### config.mk
export PLATFORM = asap7
export DESIGN_NAME = uart_tx_ctrl
export DESIGN_NICKNAME = d
export VERILOG_FILES = /design/src/rtl/uart_pkg.sv /design/src/rtl/baud_tick.sv /design/src/rtl/uart_tx_ctrl.sv
export SDC_FILE = /design/constraint.sdc
export NUM_CORES = 1
export LEC_CHECK = 0
export BUFFER_PORTS_ARGS = -buffer_cell BUFx4_ASAP7_75t_R
export CORE_UTILIZATION = 40
export CORNER = WC
export DETAILED_ROUTE_END_ITERATION = 8
export PLACE_DENSITY = 0.61
export SYNTH_ARGS = -nofsm -noshare
export SYNTH_HDL_FRONTEND = slang
export SYNTH_HIERARCHICAL = 1
export SYNTH_MINIMUM_KEEP_SIZE = 0
export SYNTH_SLANG_ARGS = --single-unit
export TNS_END_PERCENT = 10
### constraint.sdc
# times in ps, capacitances in fF
create_clock -name i_clk -period 1440 [get_ports i_clk]
set_clock_uncertainty 20 [all_clocks]
set_input_delay 288 -clock i_clk [delete_from_list [all_inputs] [get_ports i_clk]]
set_output_delay 288 -clock i_clk [all_outputs]
set_load 2 [all_outputs]
### src/rtl/uart_pkg.sv
// Shared UART definitions: controller state encoding, parity modes and default bit timing.
package uart_pkg;

    typedef enum logic [2:0] {
        ST_IDLE,
        ST_START,
        ST_DATA,
        ST_PARITY,
        ST_STOP
    } uart_state_e;

    localparam int PAR_NONE = 0;
    localparam int PAR_EVEN = 1;
    localparam int PAR_ODD  = 2;

    localparam int CLKS_PER_BIT_9600 = 1250;

    // XOR of the data bits, inverted for odd parity.
    function automatic logic parity_bit(input logic [7:0] data, input int mode);
        return (^data) ^ (mode == PAR_ODD);
    endfunction

endpackage

### src/rtl/baud_tick.sv
// Restartable bit-period counter: one-cycle tick on the last clock of each bit,
// phase-aligned to the most recent restart. Held at zero while disabled.
module baud_tick
    import uart_pkg::*;
#(
    parameter int CLKS_PER_BIT = CLKS_PER_BIT_9600
) (
    input  logic i_clk,
    input  logic i_rst_n,
    input  logic i_restart,
    input  logic i_en,
    output logic o_tick
);

    localparam int            CW   = (CLKS_PER_BIT > 1) ? $clog2(CLKS_PER_BIT) : 1;
    localparam logic [CW-1:0] LAST = CW'(CLKS_PER_BIT - 1);

    logic [CW-1:0] count_q;

    always_ff @(posedge i_clk or negedge i_rst_n) begin
        if (!i_rst_n) begin
            count_q <= '0;
        end else if (i_restart || !i_en) begin
            count_q <= '0;
        end else if (count_q == LAST) begin
            count_q <= '0;
        end else begin
            count_q <= count_q + 1'b1;
        end
    end

    assign o_tick = i_en && !i_restart && (count_q == LAST);

endmodule

### src/rtl/uart_tx_ctrl.sv
// UART transmit sequencer: start + 8 data bits (LSB first) + optional parity + stop bits,
// timed by baud_tick in the i_clk domain with a registered, glitch-free o_tx.
module uart_tx_ctrl
    import uart_pkg::*;
#(
    parameter int CLKS_PER_BIT = CLKS_PER_BIT_9600,
    parameter int STOP_BITS    = 1,
    parameter int PARITY       = PAR_NONE
) (
    input  logic       i_clk,
    input  logic       i_rst_n,
    input  logic [7:0] i_data,
    input  logic       i_valid,
    output logic       o_ready,
    output logic       o_tx,
    output logic       o_busy,
    output logic       o_done
);

    localparam logic LAST_STOP = (STOP_BITS > 1);

    uart_state_e state_q, state_d;
    logic [7:0]  shift_q, shift_d;
    logic [2:0]  bit_idx_q, bit_idx_d;
    logic        stop_idx_q, stop_idx_d;
    logic        par_q, par_d;
    logic        tx_q, tx_d;
    logic        done_q, done_d;
    logic        busy_q;
    logic        accept;
    logic        bit_end;

    assign accept = (state_q == ST_IDLE) && i_valid;

    baud_tick #(
        .CLKS_PER_BIT(CLKS_PER_BIT)
    ) u_baud (
        .i_clk     (i_clk),
        .i_rst_n   (i_rst_n),
        .i_restart (accept),
        .i_en      (state_q != ST_IDLE),
        .o_tick    (bit_end)
    );

    always_ff @(posedge i_clk or negedge i_rst_n) begin
        if (!i_rst_n) begin
            state_q    <= ST_IDLE;
            shift_q    <= '0;
            bit_idx_q  <= '0;
            stop_idx_q <= 1'b0;
            par_q      <= 1'b0;
            tx_q       <= 1'b1;
            done_q     <= 1'b0;
            busy_q     <= 1'b0;
        end else begin
            state_q    <= state_d;
            shift_q    <= shift_d;
            bit_idx_q  <= bit_idx_d;
            stop_idx_q <= stop_idx_d;
            par_q      <= par_d;
            tx_q       <= tx_d;
            done_q     <= done_d;
            busy_q     <= (state_d != ST_IDLE);
        end
    end

    always_comb begin
        state_d    = state_q;
        shift_d    = shift_q;
        bit_idx_d  = bit_idx_q;
        stop_idx_d = stop_idx_q;
        par_d      = par_q;
        done_d     = 1'b0;

        unique case (state_q)
            ST_IDLE: begin
                if (i_valid) begin
                    state_d    = ST_START;
                    shift_d    = i_data;
                    par_d      = parity_bit(i_data, PARITY);
                    bit_idx_d  = '0;
                    stop_idx_d = 1'b0;
                end
            end
            ST_START: begin
                if (bit_end) begin
                    state_d   = ST_DATA;
                    bit_idx_d = '0;
                end
            end
            ST_DATA: begin
                if (bit_end) begin
                    shift_d   = {1'b0, shift_q[7:1]};
                    bit_idx_d = bit_idx_q + 3'd1;
                    if (bit_idx_q == 3'd7) begin
                        state_d    = (PARITY != PAR_NONE) ? ST_PARITY : ST_STOP;
                        stop_idx_d = 1'b0;
                    end
                end
            end
            ST_PARITY: begin
                if (bit_end) begin
                    state_d    = ST_STOP;
                    stop_idx_d = 1'b0;
                end
            end
            ST_STOP: begin
                if (bit_end) begin
                    if (stop_idx_q == LAST_STOP) begin
                        state_d = ST_IDLE;
                        done_d  = 1'b1;
                    end else begin
                        stop_idx_d = stop_idx_q + 1'b1;
                    end
                end
            end
            default: state_d = ST_IDLE;
        endcase
    end

    // Line level follows the state being entered so o_tx changes on the same edge as the state.
    always_comb begin
        tx_d = 1'b1;
        unique case (state_d)
            ST_START:  tx_d = 1'b0;
            ST_DATA:   tx_d = shift_d[0];
            ST_PARITY: tx_d = par_d;
            default:   tx_d = 1'b1;
        endcase
    end

    assign o_ready = (state_q == ST_IDLE);
    assign o_tx    = tx_q;
    assign o_busy  = busy_q;
    assign o_done  = done_q;

endmodule
==> results.py, run 1 <==
metrics = {
    "hold_path": {
        "worstHoldStart": "shift_q[0]",
        "hold_depth": 1,
        "whs_endpoint": "shift_q[0]",
        "min_path_type": "flip-flop to flip-flop",
    },
    "synth": {
        "synth_flop_cell": "DFFASRHQNx1",
        "synth_compound_area_share_pct": 14.9,
        "postSynthAreaPerCell_um2": 0.150,
        "synth-adder-area-share_pct": 0,
        "synth-xor-area-share_pct": 6.19,
        "syn_inst": 156,
        "netlist_top_cells_area": "DFFASRHQNx1 (47%), NAND2x1 (4.9%), AO221x2 (4.1%)",
        "yosys.area.top_type_share_pct": 47.1,
        "synth_warnings": 33,
        "seq_area_frac_synth_pct": 47.1,
        "yosys.area.top_type": "DFFASRHQNx1",
        "synth_comb_area_leader": "simple AND/OR/NAND/NOR gates",
        "synthArstFlopShare_pct": 100,
        "syn_area_um2": 23.3,
        "yosys.area_share.simple_pct": 23.9,
        "synth.ff_latch_count": 29,
        "synth.distinct_cells": 32,
    },
    "drt": {
        "wl_um": 363,
        "drc_errors": 0,
        "antenna_left": 0,
        "first_pass_iters": 4,
        "viasPerCell": 5.74,
        "wl_m3_um": 170,
        "vias": 1457,
        "drt-m2-wl_um": 156,
        "wire_per_inst_um": 1.43,
        "drt_iter0_markers": 25,
        "wl_m4_um": 26,
    },
    "worst_setup_path": {
        "crit_type": "input port to flip-flop",
        "r2r_end": "o_tx",
        "crit_fanout": 10,
        "start_kind": "input port",
        "reg2reg_from": "state_q[0]",
        "crit_path_end_kind": "flip-flop",
        "r2r_slack_ps": 771,
        "worstPathArrival_ps": 763,
        "reg2reg_depth": 11,
        "crit_required_ps": 1487,
    },
    "placed_design": {
        "gp_congestion": 0.544,
        "port_buffers": 14,
        "placedCellCount": 246,
        "hpwl_um": 272,
    },
    "cts": {
        "clkTransAtPathRegs_ps": 44,
        "cts_root_buf": "BUFx2",
        "cts_hold_buf": 0,
        "cts.sinks": 29,
        "insertion_delay_ps": 74,
        "cts_buffers": 5,
        "cts_resized": 0,
        "cts_max_level": 2,
        "cts_tree": "built",
        "post-cts-setup-buffers": 0,
        "clk_path_buf_depth": 2,
    },
    "floorplanning": {
        "ios": 15,
        "die-area_um2": 92.9,
        "die_h_um": 9.64,
        "die_w_um": 9.64,
        "core_um2": 55.1,
        "rows": 27,
        "initial_core_util_pct": 42.3,
    },
    "timing": {
        "period_share_pct": 49.7,
        "fmax_mhz": 1400,
        "tightestPinTransition_ps": 132,
        "setup_viol": 0,
        "min_period_ps": 716,
        "hold_viol": 0,
        "slew_violations": 0,
        "finalSetupTns_ps": 0,
        "grt_setup_unrepaired": "false",
        "worst_slew_margin_rel_pct": 58.6,
    },
    "pwr": {
        "peakVddDrop_uv": 290,
        "power_density_nw_per_um2": 1140,
        "p_leak_nw": 308,
    },
    "finish": {
        "area_growth_pct": 19.0,
        "antenna_cells": 0,
        "drive_above_1_share_pct": 31.5,
        "final_cell_mix": "DFFASRHQNx1 (29), TIEHIx1 (29), INVx1 (22)",
        "fin_util_pct": 50.4,
        "fin_cells": 254,
        "fin_nets": 210,
    },
    "global_routing": {
        "grtUsageTotal_pct": 5.26,
        "grt_pass1_wl_um": 597,
        "grt_max_degree": 30,
        "overflow": 0,
        "grt_pass1_vias": 1297,
    },
    "status": {
        "status": "completed",
    },
    "job": {
        "maxCapViolations": 0,
    },
}
-- synthesized netlist by cell type (all sizes together) (3+ instances only) --
master     number
DFFASRHQN      29
INV            23
NAND2          14
AND3           13
OR3             9
OAI21           8
AO221           6
NOR2            6
OA21            6
OR2             6
XNOR2           6
AO21            5
BUF             5
AND2            4
AND4            3
XOR2            3
-- stage by stage --
| stage | hold slack (ps) | setup WS (ps) | area (um^2) | power (mW) |
|---|---|---|---|---|
| 2_1_floorplan | 58.0 | 733 | 24.5 | 0.0159 |
| 3_3_place_gp | 63.7 | 656 | 26.8 | 0.0170 |
| 3_5_place_dp | 62.5 | 647 | 26.8 | 0.0170 |
| 4_1_cts | 61.6 | 729 | 27.8 | 0.0319 |
| 5_1_grt | 63.7 | 710 | 27.8 | 0.0326 |
| 6_report | 61.6 | 724 | 27.8 | 0.0316 |
-- cell type report --
type	count	area (um^2)
Fill cell	306	27.4
Sequential cell	29	11.0
Tap cell	54	1.57
Timing Repair Buffer	14	1.43
Multi-Input combinational cell	97	10.5
Inverter	23	1.08
Clock buffer	8	0.919
Tie cell	29	1.27
-- layer usage --
| metal | track usage (%) | vias up | part of all wire, % |
|---|---|---|---|
| M1 | - | 574 | - |
| M2 | 11.5 | 821 | 43 |
| M3 | 9.85 | 49 | 47 |
| M4 | 2.49 | 13 | 7.2 |
| M5 | 2.03 | 0 | 2.5 |
| M6 | 0 | 0 | 0 |
| M7 | 0 | - | 0 |
-- worst max-delay path by stage --
stage / startpoint / endpoint / slack (ps)
floorplan: i_valid / o_tx / 733
global placement: i_valid / shift_q[6] / 656
detailed placement: i_valid / shift_q[1] / 647
CTS: i_valid / shift_q[3] / 729
global route: i_valid / shift_q[3] / 710
finish: i_valid / shift_q[1] / 724
-- critical path, stage by stage --
cell	delay (ps)
BUFx4	38
NAND2x2	37
INVx6	23
INVx1	26
NAND2x1	21
NOR3x1	48
AND2x2	50
AND3x1	74
OR2x2	73
NOR2x1	25
AO221x2	56
-- logic make-up after synthesis --
logic type                Yosys count
and+or+nand+nor                    59
buffers and inverters              28
other                               2
AOI/OAI and AO/OA                  29
xor gates and xnor gates            9
DFF                                29
-- report_power, final --
part / switching [mW] / internal [mW] / total (mW)
clock: 0.00636 / 0.00866 / 0.0150
sequential: 0 / 0.0135 / 0.0136
combinational: 0.00131 / 0.00144 / 0.00296
total: 0.00767 / 0.0236 / 0.0316
-- state kept, by name, indices dropped and copies added, names as in the netlist --
register	cells
shift_q	8
bit_idx_q	3
u_baud/count_q	11
o_busy	1
o_done	1
state_q	3
o_tx	1
par_q	1
Power figures use the tool's default switching activity.
==> run 2: changes to the inputs <==
Settings changed: PLACE_DENSITY 0.61 to 0.63.
Clock period 1440 ps to 630 ps, I/O delays scaled along.
==> run 2 against run 1 <==
Against the previous run: global-route usage rose by 0.24 points; clock power grew 110%; sequential power rose by 130%; power grew 120%; setup slack got worse by 670 ps; combinational power up 120%; critical path type is now flip-flop to flip-flop; highest routed layer unchanged.
==> results.py, run 2 (same netlist as run 1, synthesis figures left out) <==
metrics = {
    "status": {
        "status": "completed",
    },
    "cts": {
        "cts_root_buf": "BUFx2",
        "cts_hold_buf": 0,
        "clkTransAtPathRegs_ps": 45,
        "insertion_delay_ps": 75,
        "cts.sinks": 29,
        "cts_resized": 0,
        "clk_path_buf_depth": 2,
        "cts_max_level": 2,
        "cts_tree": "built",
        "cts_buffers": 5,
        "post-cts-setup-buffers": 0,
    },
    "drt": {
        "drt_iter0_markers": 58,
        "wl_m4_um": 33,
        "wl_um": 368,
        "wire_per_inst_um": 1.43,
        "antenna_left": 0,
        "vias": 1494,
        "viasPerCell": 5.79,
        "top_layer": "M5",
        "drc_errors": 0,
        "drt-m2-wl_um": 148,
        "first_pass_iters": 4,
        "wl_m3_um": 179,
    },
    "timing": {
        "grt_setup_unrepaired": "false",
        "finalSetupTns_ps": 0,
        "slew_violations": 0,
        "worst_slack_ps": 56.1,
        "period_share_pct": 91.1,
        "fmax_mhz": 1740,
        "hold_viol": 0,
        "worst_slew_margin_rel_pct": 66.4,
        "tightestPinTransition_ps": 108,
        "setup_viol": 0,
        "min_period_ps": 574,
    },
    "finish": {
        "area_growth_pct": 19.9,
        "postLayoutCellArea_um2": 28.0,
        "largest_reg_flops": 11,
        "drive_above_1_share_pct": 32.8,
        "fin_nets": 214,
        "fin_cells": 258,
        "reg_top3": "u_baud/count_q (11), shift_q (8)",
        "final_cell_mix": "DFFASRHQNx1 (29), TIEHIx1 (29), INVx1 (22)",
        "antenna_cells": 0,
        "nFillCells": 298,
        "top_register": "u_baud/count_q",
        "fin_util_pct": 50.8,
    },
    "global_routing": {
        "grtUsageTotal_pct": 5.50,
        "grt_pass1_vias": 1400,
        "grt_pass1_wl_um": 629,
        "grt_max_degree": 30,
        "overflow": 0,
    },
    "worst_setup_path": {
        "crit_required_ps": 675,
        "crit_fanout": 8,
        "crit_path_top_delay_cell": "DFFASRHQNx1",
        "worstPathArrival_ps": 619,
        "cp_slowest_stage_delay_ps": 118,
        "start_kind": "flip-flop",
        "path_cells": "OR3x1, OR4x1, NOR3x1, AND2x2, AND3x1, OR2x2, NOR2x1, AO221x2",
        "crit_path_end_kind": "flip-flop",
        "crit_type": "flip-flop to flip-flop",
    },
    "floorplanning": {
        "ios": 15,
        "initial_core_util_pct": 42.3,
        "die_w_um": 9.64,
        "rows": 27,
        "core_um2": 55.1,
        "die_h_um": 9.64,
        "die-area_um2": 92.9,
    },
    "pwr": {
        "peakVddDrop_uv": 713,
        "power_density_nw_per_um2": 2480,
        "p_leak_nw": 315,
    },
    "placed_design": {
        "port_buffers": 14,
        "pre_cts_slack_ps": 42.1,
        "placedCellCount": 250,
        "gp_congestion": 0.512,
        "dpl_cell_area_um2": 27.1,
        "hpwl_um": 277,
    },
    "hold_path": {
        "min_path_type": "input port to async pin",
    },
    "job": {
        "maxCapViolations": 0,
    },
}
==> run 2: cell count changes in the layout (fill, tap and decap cells not counted), sizes merged <==
| cell | before | now |
|---|---|---|
| BUF | 22 | 26 |
==> run 2: path summary, 6_finish.rpt <==
path	startpoint	endpoint	slack (ps)	cells after the start
max	u_baud/count_q[5]	shift_q[5]	56	8
min reg2reg	shift_q[0]	shift_q[0]	61	1
min in group i_clk	shift_q[0]	shift_q[0]	61	1
min	i_rst_n	o_done	43	1
max reg2reg	u_baud/count_q[5]	shift_q[5]	56	8
max in group asynchronous	i_rst_n	o_tx	483	1
==> run 2: metrics by stage <==
stage / power, mW / hold slack, ps
global placement: 0.0385 / 63.6
global route: 0.0716 / 40.5
CTS: 0.0701 / 43.1
finish: 0.0695 / 43.2
floorplan: 0.0359 / 58.0
detailed placement: 0.0386 / 61.3
==> run 2: where the power goes <==
part	leakage, nW	internal, mW	total [mW]	switching (mW)
Sequential	74.4	0.0310	0.0310	0
Clock	14.1	0.0179	0.0319	0.0141
Combinational	227	0.00329	0.00649	0.00297
Total	315	0.0521	0.0695	0.0170
==> run 2: layer usage <==
layer | vias up | global-route usage (%)
M7 | - | 0
M5 | 0 | 1.75
M1 | 582 | -
M6 | 0 | 0
M2 | 841 | 12.3
M3 | 63 | 10.2
M4 | 8 | 2.76
==> run 2: layout make-up <==
type	count	area, um^2	share of cell area [%]
Tap cell	54	1.57	5.63
Clock buffer	8	0.846	3.02
Sequential cell	29	11.0	39.3
Tie cell	29	1.27	4.53
Inverter	23	1.08	3.86
Timing Repair Buffer	18	1.72	6.15
Multi-Input combinational cell	97	10.5	37.5
==> run 2: worst max-delay path, delay by kind of cell (launching register included) <==
kind / cells / cell delay (ps)
AO/OA/AOI/OAI: 1 / 56
AND/OR/NAND/NOR: 7 / 367
flip-flops: 1 / 118
==> run 3: changes to the inputs <==
Clock period 630 ps to 493 ps, I/O delays scaled along.
==> run 3 against run 2 <==
Against the previous run: the flow now finishes with violations (setup timing); sequential power is 28% higher; design area increased by 7.0%; wire length increased by 6.8%; final cell count grew 10%; critical path depth is 1 higher; critical path type unchanged; largest power group is now registers; global-route usage rose by 0.15 points; worst hold slack worse by 24 ps; critical endpoint is now o_tx.
==> results.py, run 3 (same netlist as run 1, synthesis figures left out) <==
metrics = {
    "timing": {
        "slew_violations": 0,
        "hold_viol": 0,
        "period_share_pct": 100,
        "grt_setup_unrepaired": "true",
        "finalSetupTns_ps": -2.20,
        "holdWs_ps": 19.3,
        "worst_slew_margin_rel_pct": 66.4,
        "min_period_ps": 495,
        "setup_viol": 1,
        "tightestPinTransition_ps": 107,
        "worst_slack_ps": -2.20,
        "fmax_mhz": 2020,
    },
    "status": {
        "violations": "setup timing",
        "status": "finished, violations left",
    },
    "cts": {
        "cts_buffers": 5,
        "cts.sinks": 29,
        "cts_hold_buf": 0,
        "clk_path_buf_depth": 2,
        "cts_max_level": 2,
        "clkTransAtPathRegs_ps": 40,
        "insertion_delay_ps": 72,
        "cts_root_buf": "BUFx2",
        "cts_tree": "built",
    },
    "drt": {
        "wl_um": 393,
        "first_pass_iters": 3,
        "viasPerCell": 5.65,
        "wire_per_inst_um": 1.38,
        "vias": 1604,
        "antenna_left": 0,
        "drt_iter0_markers": 42,
        "drc_errors": 0,
    },
    "finish": {
        "nFillCells": 304,
        "area.sequential_um2": 11.0,
        "fin_cells": 284,
        "final_cell_mix": "BUFx2 (34), DFFASRHQNx1 (29), TIEHIx1 (29)",
        "antenna_cells": 0,
        "largest_reg_flops": 11,
        "fin_nets": 241,
        "drive_above_1_share_pct": 41.7,
        "final_common_cell": "BUFx2",
        "top_register": "u_baud/count_q",
        "reg_top3": "u_baud/count_q (11), shift_q (8)",
        "area_growth_pct": 28.4,
        "multi_input_area_um2": 10.6,
    },
    "worst_setup_path": {
        "crit_path_top_delay_cell": "DFFASRHQNx1",
        "reg2reg_depth": 9,
        "crit_required_ps": 515,
        "cp_slowest_stage_delay_ps": 99,
        "crit_path_end_kind": "flip-flop",
        "cp_common_cell": "OR3x1",
        "crit_fanout": 3,
        "path_cells": "OR3x1, OR4x1, NOR3x1, BUFx3, INVx2, OR3x1, AO21x1, OA211x2, OAI21x1",
        "worstPathArrival_ps": 517,
        "crit_type": "flip-flop to flip-flop",
        "start_kind": "flip-flop",
    },
    "placed_design": {
        "port_buffers": 14,
        "gp_congestion": 0.542,
        "placedCellCount": 272,
        "pre_cts_slack_ps": -7.69,
        "hpwl_um": 305,
    },
    "global_routing": {
        "grt_util_m4_pct": 2.58,
        "use_m3_pct": 11.4,
        "grt_pass1_vias": 1511,
        "grtUsageTotal_pct": 5.65,
        "grt_pass1_wl_um": 654,
        "gr-usage-m2_pct": 12.0,
        "grt_max_degree": 30,
        "busiest_layer": "M2",
        "overflow": 0,
    },
    "floorplanning": {
        "die_w_um": 9.64,
        "die_h_um": 9.64,
        "ios": 15,
        "initial_core_util_pct": 42.3,
        "rows": 27,
        "core_um2": 55.1,
        "die-area_um2": 92.9,
    },
    "pwr": {
        "peakVddDrop_uv": 778,
        "power_density_nw_per_um2": 2670,
        "p_leak_nw": 372,
    },
    "hold_path": {
        "min_path_type": "input port to async pin",
    },
    "job": {
        "maxCapViolations": 0,
    },
}
-- run 3: worst paths after layout --
kind,start,to,slack (ps)
min in group i_clk,i_data[7],shift_q[7],50
worst max register to register,u_baud/count_q[7],o_tx,-2
worst min register to register,shift_q[0],shift_q[0],61
worst max-delay path,u_baud/count_q[7],o_tx,-2
worst min-delay path,i_rst_n,state_q[1],19
max in group asynchronous,i_rst_n,o_tx,369
-- run 3: final cells by class --
class,count,area share [%]
Inverter,23,3.70
Timing Repair Buffer,45,12.7
Tie cell,29,4.24
Sequential cell,29,36.7
Tap cell,54,5.26
Multi-Input combinational cell,97,35.4
Clock buffer,7,2.04
-- run 3: power by group --
| group | switching (mW) | internal (mW) | leakage (nW) |
|---|---|---|---|
| logic | 0.00376 | 0.00427 | 288 |
| registers | 0 | 0.0396 | 74.4 |
| clock network | 0.0170 | 0.0149 | 8.96 |
-- run 3: repair_timing --
item / in CTS / in global routing
setup buffers: 3 / 2
endpoints found under the setup margin: 10 / 10
pin swaps: 6 / 3
hold endpoints to repair: 0 / 0
gates resized for setup: 5 / 1
-- run 3: through the flow --
stage | instance area (um^2) | utilization (%) | power [mW]
global placement | 28.8 | 52.2 | 0.0492
finish | 29.9 | 54.3 | 0.0799
detailed placement | 28.8 | 52.2 | 0.0492
floorplan | 24.5 | - | 0.0458
CTS | 29.8 | 54.0 | 0.0807
global route | 29.9 | 54.3 | 0.0830
-- run 3: routing by layer --
layer  part of all wire [%]  routed length [um]
M4                      8.1                  32
M7                        0                   0
M5                      1.8                   7
M3                       52                 203
M2                       38                 150
M6                        0                   0
-- run 3: worst max-delay path, delay by kind of cell (launching register included) --
| family | cells | cell delay [ps] |
|---|---|---|
| DFF | 1 | 99 |
| AOI/OAI and AO/OA | 3 | 109 |
| and+or+nand+nor | 4 | 189 |
| buffers and inverters | 2 | 47 |
